### src/rtl/hack_cpu_mc_if.sv
// Memory-side bus of the multi-cycle Hack CPU: one instruction fetch channel
// and one data channel. The CPU is the master; the memory system is the slave.
//
// Handshake (both channels): the master raises *_req together with address
// (and, for data writes, dmem_we/dmem_wdata) and holds all of them stable
// until it samples *_ack high on a rising edge. The slave pulses *_ack for
// one cycle; for reads *_rdata is valid in that same ack cycle. An ack seen
// while the matching request is low is ignored.
interface hack_cpu_mc_if #(
    parameter int WIDTH  = 16,
    parameter int ADDR_W = 15
);
    logic              imem_req;
    logic [ADDR_W-1:0] imem_addr;
    logic              imem_ack;
    logic [WIDTH-1:0]  imem_rdata;

    logic              dmem_req;
    logic              dmem_we;
    logic [ADDR_W-1:0] dmem_addr;
    logic [WIDTH-1:0]  dmem_wdata;
    logic              dmem_ack;
    logic [WIDTH-1:0]  dmem_rdata;

    modport master (
        output imem_req, imem_addr,
        input  imem_ack, imem_rdata,
        output dmem_req, dmem_we, dmem_addr, dmem_wdata,
        input  dmem_ack, dmem_rdata
    );

    modport slave (
        input  imem_req, imem_addr,
        output imem_ack, imem_rdata,
        input  dmem_req, dmem_we, dmem_addr, dmem_wdata,
        output dmem_ack, dmem_rdata
    );
endinterface

### src/rtl/hack_cpu_mc.sv
// Multi-cycle Hack CPU with handshaked instruction and data memories.
// FSM: FETCH -> EXEC [-> MREAD -> EXEC] [-> MWRITE] -> FETCH.
// Optional feature: define HACK_CPU_MC_ILLEGAL_TRAP_EN to trap C-instructions
// whose IR[14:13] is not 2'b11 into a HALT state (sticky illegal flag).
// Without the macro IR[14:13] is ignored and illegal is tied low.
module hack_cpu_mc #(
    parameter int WIDTH  = 16,
    parameter int ADDR_W = 15
) (
    input  logic              clk,
    input  logic              reset,
    hack_cpu_mc_if.master     bus,
    output logic [ADDR_W-1:0] pc,
    output logic [WIDTH-1:0]  a_out,
    output logic [WIDTH-1:0]  d_out,
    output logic              retire,
    output logic              illegal,
    output logic [2:0]        state_dbg
);
    localparam logic [2:0] S_FETCH  = 3'd0;
    localparam logic [2:0] S_EXEC   = 3'd1;
    localparam logic [2:0] S_MREAD  = 3'd2;
    localparam logic [2:0] S_MWRITE = 3'd3;
    localparam logic [2:0] S_HALT   = 3'd4;

    logic [2:0]        state;
    logic [WIDTH-1:0]  ir;
    logic [WIDTH-1:0]  a_reg;
    logic [WIDTH-1:0]  d_reg;
    logic [WIDTH-1:0]  mdr;
    logic              mdr_valid;   // MDR holds the operand for the current IR
    logic [ADDR_W-1:0] waddr;
    logic [WIDTH-1:0]  wdata;

    logic [WIDTH-1:0]  alu_x;
    logic [WIDTH-1:0]  alu_y;
    logic [WIDTH-1:0]  alu_out;
    logic              zr;
    logic              ng;
    logic              jump;
    logic              illegal_op;

    // Hack ALU with x = D, y = A or M, plus the jump decision on zr/ng.
    always_comb begin
        alu_x = d_reg;
        alu_y = ir[12] ? mdr : a_reg;
        if (ir[11]) alu_x = '0;
        if (ir[10]) alu_x = ~alu_x;
        if (ir[9])  alu_y = '0;
        if (ir[8])  alu_y = ~alu_y;
        alu_out = ir[7] ? (alu_x + alu_y) : (alu_x & alu_y);
        if (ir[6])  alu_out = ~alu_out;
        zr   = (alu_out == '0);
        ng   = alu_out[WIDTH-1];
        jump = (ir[2] & ng) | (ir[1] & zr) | (ir[0] & ~ng & ~zr);
    end

`ifdef HACK_CPU_MC_ILLEGAL_TRAP_EN
    assign illegal_op = ir[WIDTH-1] & (ir[14:13] != 2'b11);
`else
    assign illegal_op = 1'b0;
`endif

    // Control sequencing and architectural register updates.
    always_ff @(posedge clk) begin
        if (reset) begin
            state     <= S_FETCH;
            pc        <= '0;
            a_reg     <= '0;
            d_reg     <= '0;
            ir        <= '0;
            mdr       <= '0;
            mdr_valid <= 1'b0;
            waddr     <= '0;
            wdata     <= '0;
            retire    <= 1'b0;
        end else begin
            retire <= 1'b0;
            case (state)
                S_FETCH: begin
                    if (bus.imem_ack) begin
                        ir        <= bus.imem_rdata;
                        mdr_valid <= 1'b0;
                        state     <= S_EXEC;
                    end
                end
                S_EXEC: begin
                    if (!ir[WIDTH-1]) begin
                        a_reg  <= {1'b0, ir[WIDTH-2:0]};
                        pc     <= pc + ADDR_W'(1);
                        retire <= 1'b1;
                        state  <= S_FETCH;
                    end else if (illegal_op) begin
                        state <= S_HALT;
                    end else if (ir[12] && !mdr_valid) begin
                        state <= S_MREAD;
                    end else begin
                        // Jump target and M address both use A before this update.
                        pc    <= jump ? a_reg[ADDR_W-1:0] : pc + ADDR_W'(1);
                        waddr <= a_reg[ADDR_W-1:0];
                        wdata <= alu_out;
                        if (ir[5]) a_reg <= alu_out;
                        if (ir[4]) d_reg <= alu_out;
                        if (ir[3]) begin
                            state <= S_MWRITE;
                        end else begin
                            retire <= 1'b1;
                            state  <= S_FETCH;
                        end
                    end
                end
                S_MREAD: begin
                    if (bus.dmem_ack) begin
                        mdr       <= bus.dmem_rdata;
                        mdr_valid <= 1'b1;
                        state     <= S_EXEC;
                    end
                end
                S_MWRITE: begin
                    if (bus.dmem_ack) begin
                        retire <= 1'b1;
                        state  <= S_FETCH;
                    end
                end
                S_HALT:  state <= S_HALT;
                default: state <= S_FETCH;
            endcase
        end
    end

`ifdef HACK_CPU_MC_ILLEGAL_TRAP_EN
    logic illegal_q;

    // Sticky trap flag, cleared only by reset.
    always_ff @(posedge clk) begin
        if (reset)                 illegal_q <= 1'b0;
        else if (state == S_HALT)  illegal_q <= 1'b1;
    end
    assign illegal = illegal_q;
`else
    assign illegal = 1'b0;
`endif

    assign bus.imem_req   = (state == S_FETCH);
    assign bus.imem_addr  = pc;
    assign bus.dmem_req   = (state == S_MREAD) || (state == S_MWRITE);
    assign bus.dmem_we    = (state == S_MWRITE);
    assign bus.dmem_addr  = (state == S_MWRITE) ? waddr : a_reg[ADDR_W-1:0];
    assign bus.dmem_wdata = wdata;

    assign a_out     = a_reg;
    assign d_out     = d_reg;
    assign state_dbg = state;
endmodule

### src/flat_wrapper.sv
// flat-port wrapper written by rule: the top's interface ports become plain ports
module hack_cpu_mc_flat 
#(
    parameter int WIDTH  = 16,
    parameter int ADDR_W = 15
)
  (clk, reset, pc, a_out, d_out, retire, illegal, state_dbg, bus_imem_req, bus_imem_addr, bus_imem_ack, bus_imem_rdata, bus_dmem_req, bus_dmem_we, bus_dmem_addr, bus_dmem_wdata, bus_dmem_ack, bus_dmem_rdata);
  hack_cpu_mc_if #(.WIDTH(WIDTH), .ADDR_W(ADDR_W)) bus_i ();
  input  logic clk;
  input  logic reset;
  output logic [ADDR_W-1:0] pc;
  output logic [WIDTH-1:0] a_out;
  output logic [WIDTH-1:0] d_out;
  output logic retire;
  output logic illegal;
  output logic [2:0] state_dbg;
  output wire logic [$bits(bus_i.imem_req)-1:0] bus_imem_req;
  output wire logic [$bits(bus_i.imem_addr)-1:0] bus_imem_addr;
  input wire logic [$bits(bus_i.imem_ack)-1:0] bus_imem_ack;
  input wire logic [$bits(bus_i.imem_rdata)-1:0] bus_imem_rdata;
  output wire logic [$bits(bus_i.dmem_req)-1:0] bus_dmem_req;
  output wire logic [$bits(bus_i.dmem_we)-1:0] bus_dmem_we;
  output wire logic [$bits(bus_i.dmem_addr)-1:0] bus_dmem_addr;
  output wire logic [$bits(bus_i.dmem_wdata)-1:0] bus_dmem_wdata;
  input wire logic [$bits(bus_i.dmem_ack)-1:0] bus_dmem_ack;
  input wire logic [$bits(bus_i.dmem_rdata)-1:0] bus_dmem_rdata;
  assign bus_imem_req = bus_i.imem_req;
  assign bus_imem_addr = bus_i.imem_addr;
  assign bus_i.imem_ack = bus_imem_ack;
  assign bus_i.imem_rdata = bus_imem_rdata;
  assign bus_dmem_req = bus_i.dmem_req;
  assign bus_dmem_we = bus_i.dmem_we;
  assign bus_dmem_addr = bus_i.dmem_addr;
  assign bus_dmem_wdata = bus_i.dmem_wdata;
  assign bus_i.dmem_ack = bus_dmem_ack;
  assign bus_i.dmem_rdata = bus_dmem_rdata;
  hack_cpu_mc #(.WIDTH(WIDTH), .ADDR_W(ADDR_W)) u_core (.clk(clk), .reset(reset), .bus(bus_i), .pc(pc), .a_out(a_out), .d_out(d_out), .retire(retire), .illegal(illegal), .state_dbg(state_dbg));
endmodule
### config.mk
export PLATFORM = asap7
export DESIGN_NAME = hack_cpu_mc_flat
export DESIGN_NICKNAME = d
export VERILOG_FILES = /design/src/rtl/hack_cpu_mc_if.sv /design/src/rtl/hack_cpu_mc.sv /design/src/flat_wrapper.sv
export SDC_FILE = /design/constraint.sdc
export NUM_CORES = 1
export LEC_CHECK = 0
export ABC_AREA = 0
export BUFFER_PORTS_ARGS = -buffer_cell BUFx3_ASAP7_75t_R
export CAP_MARGIN = 20
export CORE_AREA = 2 2 19.9 20.1
export CORNER = TC
export DETAILED_ROUTE_END_ITERATION = 10
export DIE_AREA = 0 0 21.9 22.1
export SLEW_MARGIN = 20
export SYNTH_ARGS = -nofsm -noshare
export SYNTH_HDL_FRONTEND = slang
export SYNTH_SLANG_ARGS = --single-unit
export TNS_END_PERCENT = 5
### constraint.sdc
# times in ps, capacitances in fF
create_clock -name clk -period 827 [get_ports clk]
set_input_delay 124.05 -clock clk [delete_from_list [all_inputs] [get_ports clk]]
set_output_delay 124.05 -clock clk [all_outputs]
set_load 0.5 [all_outputs]
==> reports/results.tsv, run 1 <==
metric	value	unit
critPathBufInv	1	
hold_viol_final	0	
maxSlewViolCount	0	
setup_viol	0	
vias	10058	
overflow	0	
tightest_slew	205	ps
floorplan.rows	66	
vdd_drop_max	1.48	mV
synthesis.area	126	sq um
start_kind	register	
cts_hold_buf	0	
crit_fanout	12	
rsz0062_at_grt	no	
core_area	318	sq um
cts.clk_slew.worst_paths	16	ps
synth_seq_cells	115	
first_pass_iters	4	
finalCritPeriodShare	88.8	%
cts_made_buffers	17	
worstPathRequired	904	ps
yosysWarnings	1	
grt_pass1_wl	5120	microns
cts_tree	done	
finClkSkew	9.50	ps
io_pins	137	
cts_setup_buffers	0	
synth_area_per_cell	0.122	sq um
arrival	811	ps
dieArea	484	sq um
setup_tns	0	ps
hpwl	2610	microns
power_density	4400	nW/um^2
gr-usage-all-layers	8.43	%
ff2ff_setup_slack	93	ps
synthToLayoutAreaGrowth	13.0	%
final_cell_mix	BUFx3 (153), NAND2x1 (117), OA211x2 (116)	
path_class	reg -> reg	
cap_violations	0	
drive_above_1_share	44.5	%
layout.cells.most_common	BUFx3	
grt_max_degree	52	
nNetsFinal	1155	
clock_latency	87	ps
die_y	22.1	microns
syn_nets	1072	
initial_core_util	39.7	%
cp-end-kind	register	
path_cells	NAND2x1, OA211x2, XNOR2x2, AND2x2, FAx1, OR2x2, AO21x1, NAND2x1, OR4x1, AND4x1, OR5x1, AO21x1, AO211x2, OR4x1, OR5x1, AOI22x1, BUFx3, AOI22x1, AO221x2	
wl_m3	1560	microns
cts_buffer_depth	2	
yosysSeqAreaShare	26.6	%
routedWlPerCell	2.76	microns
drc	0	
max_stage_delay	84	ps
layout_min_cycle_time	734	ps
place.gp.congestion	0.583	
grt_pass1_vias	8554	
clock-sinks	115	
slew_headroom	36.0	%
routed_wl	3480	microns
die-width	21.9	microns
hp-start	u_core.bus.dmem_wdata[8]$_SDFFE_PP0P_	
final_util	44.9	%
diodes	0	
wl_m4	361	microns
power.leakage	0.142	uW
fmax	1360	MHz
port_buffers	135	
status	finished, final reports clean	
cp_slowest_cell	DFFHQNx1	
vias_per_cell	7.96	
wl_m2	1480	microns
cts_resized	0	
htreeDepth	4	
crit_family	simple AND/OR/NAND/NOR gates	
cp-startpoint	u_core.ir[12]$_SDFFE_PP0P_	
synth_cell_types	46	
antenna_left	0	
first_iter_violations	299	
syn_inst	1035	
worst_r2r_startpoint	u_core.ir[12]$_SDFFE_PP0P_	
clockRootBuffer	BUFx4	
min_path_type	reg -> reg	
-- area by class of cell --
type / count / area [sq um]
tie cells: 1 / 0.0437
multi-input cells: 716 / 80.4
well taps: 132 / 3.85
fillers: 1633 / 175
repair buffers: 153 / 13.4
flip-flops and latches: 115 / 33.5
clock buffers: 23 / 5.12
clock inverters: 9 / 1.14
inverters: 114 / 5.02
-- per-layer routing --
layer,part of all wire (%),vias up,track usage [%]
M7,0,-,0
M6,0,0,0
M5,2.3,0,1.55
M4,10,74,2.75
M3,45,679,15.7
M2,42,5535,21.0
M1,-,3770,-
-- synthesized netlist by cell type, drive strengths merged --
| cell type | number | area, sq um |
|---|---|---|
| AO21 | 52 | 4.55 |
| OR2 | 25 | 2.19 |
| XOR2 | 11 | 1.76 |
| OAI21 | 12 | 1.40 |
| OR5 | 8 | 0.933 |
| AND2 | 52 | 4.61 |
| AO32 | 6 | 0.700 |
| NAND3 | 5 | 0.802 |
| AO22 | 5 | 0.671 |
| OR4 | 18 | 1.84 |
| AOI22 | 18 | 2.62 |
| MAJ | 2 | 0.262 |
| OA22 | 1 | 0.146 |
| OA211 | 116 | 13.5 |
| NOR3 | 8 | 1.28 |
| DFFHQN | 115 | 33.5 |
| OA21 | 35 | 3.57 |
| AO211 | 6 | 1.40 |
| OA33 | 1 | 0.146 |
| AO31 | 2 | 0.467 |
| FA | 1 | 0.204 |
| AOI221 | 2 | 0.408 |
| NOR2 | 30 | 2.62 |
| AND3 | 20 | 1.75 |
| OA221 | 3 | 0.700 |
| AOI211 | 13 | 2.27 |
| AND4 | 12 | 1.22 |
| TIELO | 1 | 0.0437 |
| AO221 | 20 | 3.06 |
| XNOR2 | 55 | 8.94 |
| OR3 | 45 | 3.94 |
| AOI21 | 6 | 0.700 |
| AND5 | 5 | 0.583 |
| INV | 114 | 5.00 |
| OA31 | 4 | 0.875 |
| NAND2 | 117 | 10.2 |
| BUF | 89 | 7.14 |
-- report_power, final --
part / switching [uW] / internal, uW
Clock: 84.5 / 137
Combinational: 118 / 100
Sequential: 9.24 / 179
Total: 212 / 415
-- stage by stage --
stage / cells / instance area (sq um) / hold slack [ps] / setup WS [ps] / power, uW
floorplan: 1035 / 126 / 56.5 / 129 / 375
detailed placement: 1231 / 136 / 61.4 / 109 / 411
global placement: 1231 / 136 / 60.4 / 113 / 411
CTS: 1263 / 142 / 61.4 / 101 / 629
global route: 1263 / 142 / 60.4 / 75.3 / 645
finish: 1263 / 142 / 61.0 / 92.8 / 627
-- cell families after synthesis --
group	Yosys count	synth area share (%)
xor+xnor	66	8.49
simple gates	345	25.4
flops	115	26.6
buf+inv	203	9.63
other cells	1	0.0347
compound gates	302	29.5
fa+ha+maj	3	0.370
-- registers in the layout, indices dropped and copies added (netlist names) --
register,count
u_core.retire,1
u_core.bus.dmem_wdata,16
u_core.state_dbg,3
u_core.mdr_valid,1
u_core.mdr,16
u_core.d_out,16
u_core.ir,16
u_core.a_out,16
u_core.waddr,15
u_core.bus.imem_addr,15
-- path summary, 6_finish.rpt --
| kind | end | cells after the start |
|---|---|---|
| worst max-delay path | u_core.bus.imem_addr[8]$_SDFFE_PP0P_ | 19 |
| worst min-delay path | u_core.bus.dmem_wdata[8]$_SDFFE_PP0P_ | 1 |
| worst max register to register | u_core.bus.imem_addr[8]$_SDFFE_PP0P_ | 19 |
| worst min register to register | u_core.bus.dmem_wdata[8]$_SDFFE_PP0P_ | 1 |
-- worst register-to-register path, stage delays in order, from the launching register on --
cell	delay, ps
DFFHQNx1	84
NAND2x1	22
OA211x2	30
XNOR2x2	42
AND2x2	25
FAx1	55
OR2x2	38
AO21x1	20
NAND2x1	12
OR4x1	38
AND4x1	25
OR5x1	43
AO21x1	25
AO211x2	24
OR4x1	41
OR5x1	47
AOI22x1	41
BUFx3	54
AOI22x1	22
AO221x2	38
(Power assumes the default switching activity.)
==> inputs of run 2 (changes only) <==
--- a/config.mk
+++ b/config.mk
@@ -10,8 +10,10 @@
 export CAP_MARGIN = 20
 export CORE_AREA = 2 2 19.9 20.1
 export CORNER = TC
+export CTS_BUF_LIST = BUFx4_ASAP7_75t_R
 export DETAILED_ROUTE_END_ITERATION = 10
 export DIE_AREA = 0 0 21.9 22.1
+export MAX_ROUTING_LAYER = M5
 export SLEW_MARGIN = 20
 export SYNTH_ARGS = -nofsm -noshare
 export SYNTH_HDL_FRONTEND = slang
==> reports/results.tsv, run 2 (synthesis gave the netlist of run 1 again) <==
metric	value	unit	change
status	finished, final reports clean		
floorplan.rows	66		unchanged
slew_headroom	36.1	%	+0.083 points
grt_use_m4	2.60	%	-0.15 points
clock_latency	77	ps	-10 ps
arrival	803	ps	-8 ps
layout.cells.most_common	BUFx3		
hp-start	u_core.bus.dmem_wdata[8]$_SDFFE_PP0P_		
vdd_drop_max	1.04	mV	-30%
path_cells	NAND2x1, OA211x2, XNOR2x2, AND2x2, FAx1, OR2x2, AO21x1, NAND2x1, OR4x1, AND4x1, OR5x1, AO21x1, AO211x2, OR4x1, OR5x1, AOI22x1, BUFx3, AOI22x1, AO221x2		
top_usage_layer	M2		
min_path_type	reg -> reg		
die-width	21.9	microns	unchanged
worst_r2r_startpoint	u_core.ir[12]$_SDFFE_PP0P_		
hold_path_depth	1		unchanged
cap_violations	0		unchanged
grt_pass1_vias	8528		-0.30%
rsz0062_at_grt	no		
use_m3	15.6	%	-0.14 points
port_buffers	135		unchanged
reg2reg_depth	19		unchanged
first_iter_violations	305		+2.0%
cts_buffer_depth	2		unchanged
ff2ff_setup_slack	95	ps	+2 ps
routedWlPerCell	2.76	microns	unchanged
hold_viol_final	0		unchanged
path_class	reg -> reg		
cp_slowest_cell	DFFHQNx1		
cts_hold_buf	0		unchanged
clockRootBuffer	BUFx4		
initial_core_util	39.7	%	unchanged
power.leakage	0.137	uW	-3.8%
place.gp.congestion	0.636		+9.1%
vias	9828		-2.3%
clock-sinks	115		unchanged
hold_end	u_core.bus.dmem_wdata[8]$_SDFFE_PP0P_		
power_density	3780	nW/um^2	-14%
r2r_end	u_core.bus.imem_addr[6]$_SDFFE_PP0P_		
cts_resized	0		unchanged
start_kind	register		
max_stage_delay	86	ps	about the same
layout_setup_ws	95.0	ps	+2.21 ps
fmax	1370	MHz	+0.30%
io_pins	137		unchanged
die_y	22.1	microns	unchanged
core_area	318	sq um	unchanged
maxSlewViolCount	0		unchanged
antenna_left	0		unchanged
worstPathRequired	898	ps	-6 ps
cts_tree	done		
grt_max_degree	52		unchanged
routed_wl	3480	microns	unchanged
cts_made_buffers	17		unchanged
gr-usage-all-layers	10.9	%	+2.4 points
tightest_slew	205	ps	-0.265 ps
drc	0		unchanged
htreeDepth	4		unchanged
synthToLayoutAreaGrowth	10.8	%	
cts_setup_buffers	0		unchanged
hpwl	2610	microns	-0.10%
layout_min_cycle_time	732	ps	-2.21 ps
first_pass_iters	4		unchanged
cts.clk_slew.worst_paths	23	ps	+7 ps
diodes	0		unchanged
setup_viol	0		unchanged
dieArea	484	sq um	unchanged
vias_per_cell	7.78		-2.3%
crit_fanout	12		unchanged
final_cell_mix	BUFx3 (153), NAND2x1 (117), OA211x2 (116)		
nNetsFinal	1155		unchanged
overflow	0		unchanged
place_ws	105	ps	-4.74 ps
grt_pass1_wl	5060	microns	-1.2%
setup_tns	0	ps	unchanged
finClkSkew	6.29	ps	-3.22 ps
drive_above_1_share	44.5	%	unchanged
grtUsagem2	20.6	%	-0.33 points
cp-end-kind	register		
finalCritPeriodShare	88.5	%	-0.27 points
==> run 2: changes by cell type in the layout (fill, tap and decap cells not counted) <==
cell and change:
INVx3 +3, INVx2 +2, CKINVDCx5p33 +2, BUFx4f -2
BUFx24 -3, BUFx10 -17, CKINVDCx6p67 -1, INVx4 +2
INVx5 -2, BUFx4 +16
==> run 2: critical path, delay by kind of cell (launching register included) <==
| kind | cells | cell delay, ps |
|---|---|---|
| compound gates | 7 | 195 |
| flops | 1 | 86 |
| xor+xnor | 1 | 42 |
| fa+ha+maj | 1 | 55 |
| simple gates | 9 | 291 |
| buf+inv | 1 | 51 |
==> run 2: report_power, final <==
| part | switching (uW) | internal [uW] | total (uW) |
|---|---|---|---|
| Sequential | 9.28 | 177 | 186 |
| Combinational | 118 | 100 | 219 |
| Clock | 77.1 | 45.7 | 123 |
| Total | 205 | 323 | 528 |
==> run 2: through the flow <==
stage | cells | power [uW] | cell area [sq um] | util, % | hold slack [ps]
5_1_grt | 1263 | 544 | 140 | 44.0 | 63.6
6_report | 1263 | 528 | 140 | 44.0 | 61.3
3_5_place_dp | 1231 | 411 | 136 | 42.9 | 61.4
2_1_floorplan | 1035 | 375 | 126 | - | 56.5
4_1_cts | 1263 | 528 | 140 | 44.0 | 61.4
3_3_place_gp | 1231 | 411 | 136 | 42.9 | 60.6
==> run 2: layer usage <==
metal | wire length (microns) | up-vias | part of all wire [%]
M6 | 0 | 0 | 0
M7 | 0 | - | 0
M4 | 322 | 83 | 9.2
M2 | 1520 | 5414 | 44
M3 | 1550 | 556 | 44
M5 | 98 | 0 | 2.8
M1 | - | 3775 | -
==> run 2: area by class of cell <==
| type | count | area [sq um] |
|---|---|---|
| inverters | 114 | 5.02 |
| tie cells | 1 | 0.0437 |
| repair buffers | 153 | 13.4 |
| flip-flops and latches | 115 | 33.5 |
| fillers | 1704 | 178 |
| multi-input cells | 716 | 80.4 |
| clock buffers | 17 | 1.74 |
| clock inverters | 15 | 1.74 |
| well taps | 132 | 3.85 |
==> run 2: how the worst max path moves through the flow <==
stage | startpoint | endpoint | slack (ps) | cells past startpoint
2_1_floorplan | u_core.ir[12]$_SDFFE_PP0P_ | u_core.bus.imem_addr[3]$_SDFFE_PP0P_ | 129 | 21
3_3_place_gp | u_core.ir[12]$_SDFFE_PP0P_ | u_core.bus.imem_addr[11]$_SDFFE_PP0P_ | 113 | 19
3_5_place_dp | u_core.ir[12]$_SDFFE_PP0P_ | u_core.bus.imem_addr[12]$_SDFFE_PP0P_ | 105 | 19
4_1_cts | u_core.ir[12]$_SDFFE_PP0P_ | u_core.bus.imem_addr[6]$_SDFFE_PP0P_ | 97 | 19
5_1_grt | u_core.ir[12]$_SDFFE_PP0P_ | u_core.bus.imem_addr[6]$_SDFFE_PP0P_ | 74 | 19
6_report | u_core.ir[12]$_SDFFE_PP0P_ | u_core.bus.imem_addr[6]$_SDFFE_PP0P_ | 95 | 19
==> inputs of run 3 (changes only) <==
--- a/config.mk
+++ b/config.mk
@@ -8,11 +8,11 @@
 export ABC_AREA = 0
 export BUFFER_PORTS_ARGS = -buffer_cell BUFx3_ASAP7_75t_R
 export CAP_MARGIN = 20
-export CORE_AREA = 2 2 19.9 20.1
+export CORE_AREA = 2 2 19.5 19.7
 export CORNER = TC
 export CTS_BUF_LIST = BUFx4_ASAP7_75t_R
 export DETAILED_ROUTE_END_ITERATION = 10
-export DIE_AREA = 0 0 21.9 22.1
+export DIE_AREA = 0 0 21.5 21.7
 export MAX_ROUTING_LAYER = M5
 export SLEW_MARGIN = 20
 export SYNTH_ARGS = -nofsm -noshare
==> reports/results.tsv, run 3 (synthesis gave the netlist of run 1 again) <==
metric	value	unit	change
p_int	325	uW	+0.57%
initial_core_util	41.8	%	+2.1 points
hold_path_depth	1		unchanged
nNetsFinal	1154		-0.087%
rsz0062_at_grt	no		
dieArea	467	sq um	-3.6%
maxSlewViolCount	0		unchanged
clock_power_share	24.4	%	+1.1 points
first_pass_iters	4		unchanged
io_pins	137		unchanged
crit_family	simple AND/OR/NAND/NOR gates		
drive_above_1_share	44.4	%	-0.049 points
final.fill_count	1588		-6.8%
path_cells	NAND2x1, OA211x2, XNOR2x2, AND2x2, FAx1, OR2x2, AO21x1, NAND2x1, OR4x1, AND4x1, OR5x1, AO21x1, AO211x2, OR4x1, OR5x1, AOI22x1, BUFx3, AOI22x1, AO221x2		
cp-end-kind	register		
arrival	822	ps	+19 ps
p_comb_share	40.6	%	-0.8 points
layout_min_cycle_time	749	ps	+16.9 ps
place.gp.congestion	0.663		+4.3%
htreeDepth	4		unchanged
clock_latency	78	ps	about the same
vias_per_cell	7.87		+1.2%
r2r_end	u_core.bus.imem_addr[11]$_SDFFE_PP0P_		
antenna_left	0		unchanged
grt_max_degree	52		unchanged
setup_viol	0		unchanged
setup_tns	0	ps	unchanged
crit_fanout	11		-1
ff2ff_setup_slack	78	ps	-17 ps
grt_pass1_vias	8571		+0.50%
hpwl	2610	microns	about the same
timing.critical_path.to	u_core.bus.imem_addr[11]$_SDFFE_PP0P_		
worst_r2r_startpoint	u_core.ir[12]$_SDFFE_PP0P_		
min_path_type	reg -> reg		
finalCritPeriodShare	90.6	%	+2.0 points
vdd_drop_max	1.01	mV	-2.8%
cts_hold_buf	0		unchanged
power_density	3820	nW/um^2	+1.2%
gr-usage-all-layers	11.3	%	+0.46 points
clock-sinks	115		unchanged
max_stage_delay	84	ps	about the same
cts_made_buffers	17		unchanged
floorplan.rows	64		-3.0%
overflow	0		unchanged
status	finished, final reports clean		
grt_pass1_wl	5130	microns	+1.4%
reg2reg_depth	19		unchanged
routed_wl	3480	microns	unchanged
cts_setup_buffers	0		unchanged
swShare	39.2	%	+0.38 points
cp_slowest_cell	DFFHQNx1		
cts.clk_slew.worst_paths	26	ps	+3 ps
p_sw	209	uW	+2.2%
slew_headroom	33.5	%	-2.6 points
fmax	1340	MHz	-2.3%
drc	0		unchanged
worstPathRequired	900	ps	+2 ps
port_buffers	135		unchanged
cts_buffer_depth	2		unchanged
fin_area	140	sq um	about the same
first_iter_violations	319		+4.6%
die_y	21.7	microns	-1.8%
start_kind	register		
finClkSkew	7.30	ps	+1.01 ps
cap_violations	0		unchanged
power.leakage	0.137	uW	+0.18%
layout.cells.most_common	BUFx3		
die-width	21.5	microns	-1.8%
placed_cell_area	136	sq um	-0.15%
path_class	reg -> reg		
cts_tree	done		
cts_resized	0		unchanged
core_area	301	sq um	-5.1%
crit_cells	19		unchanged
routedWlPerCell	2.77	microns	+0.40%
p_seq_share	35.0	%	-0.3 points
clockRootBuffer	BUFx4		
final_cell_mix	BUFx3 (152), NAND2x1 (117), OA211x2 (116)		
vias	9903		+0.76%
synthToLayoutAreaGrowth	10.8	%	about the same
cp-startpoint	u_core.ir[12]$_SDFFE_PP0P_		
critPathBufInv	1		unchanged
hold_viol_final	0		unchanged
diodes	0		unchanged
tightest_slew	213	ps	+8.35 ps
run 3: cell type report:
cell class	count	area (sq um)	area share, %
Clock buffer	17	1.74	1.24
Clock inverter	15	1.97	1.41
Inverter	114	5.02	3.59
Multi-Input combinational cell	716	80.4	57.5
Sequential cell	115	33.5	24.0
Tap cell	128	3.73	2.67
Tie cell	1	0.0437	0.0313
Timing Repair Buffer	152	13.3	9.52
run 3: per-stage QoR:
| step | instances | worst slack (ps) | total power, uW | hold WS, ps | utilization (%) |
|---|---|---|---|---|---|
| 3_5_place_dp | 1226 | 90.4 | 410 | 59.8 | 45.1 |
| 6_report | 1258 | 78.1 | 534 | 59.2 | 46.4 |
| 5_1_grt | 1258 | 58.2 | 550 | 62.8 | 46.4 |
| 2_1_floorplan | 1035 | 129 | 375 | 56.5 | - |
| 4_1_cts | 1258 | 86.8 | 535 | 59.8 | 46.4 |
| 3_3_place_gp | 1226 | 98.1 | 410 | 59.3 | 45.1 |
run 3: worst min-delay path by stage:
stage,from,slack (ps),end
final,u_core.bus.dmem_wdata[8]$_SDFFE_PP0P_,59,u_core.bus.dmem_wdata[8]$_SDFFE_PP0P_
after global routing,u_core.bus.dmem_wdata[8]$_SDFFE_PP0P_,63,u_core.bus.dmem_wdata[8]$_SDFFE_PP0P_
after CTS,u_core.bus.dmem_wdata[8]$_SDFFE_PP0P_,60,u_core.bus.dmem_wdata[8]$_SDFFE_PP0P_
after detailed placement,u_core.bus.dmem_wdata[8]$_SDFFE_PP0P_,60,u_core.bus.dmem_wdata[8]$_SDFFE_PP0P_
after global placement,u_core.bus.dmem_wdata[8]$_SDFFE_PP0P_,59,u_core.bus.dmem_wdata[8]$_SDFFE_PP0P_
after floorplan,u_core.bus.dmem_wdata[8]$_SDFFE_PP0P_,56,u_core.bus.dmem_wdata[8]$_SDFFE_PP0P_
run 3: worst reg2reg max path: stages (launching register included):
cell and delay [ps]:
DFFHQNx1 84, NAND2x1 22, OA211x2 30, XNOR2x2 42, AND2x2 25, FAx1 56, OR2x2 38, AO21x1 20
NAND2x1 10, OR4x1 38, AND4x1 25, OR5x1 43, AO21x1 25, AO211x2 24, OR4x1 42, OR5x1 48
AOI22x1 58, BUFx3 57, AOI22x1 18, AO221x2 39
run 3: routing by layer:
metal	track usage [%]	vias to the layer above	wire length (microns)
M1	-	3772	-
M7	-	-	0
M3	16.0	575	1560
M6	-	0	0
M4	2.79	69	321
M5	1.80	0	80
M2	21.9	5487	1520
run 3: power groups by stage:
| stage | clock network, uW | logic [uW] | registers [uW] |
|---|---|---|---|
| floorplan | 0 | 185 | 190 |
| global placement | 0 | 216 | 194 |
| detailed placement | 0 | 216 | 194 |
| CTS | 131 | 217 | 187 |
| global route | 137 | 226 | 187 |
| finish | 130 | 217 | 187 |
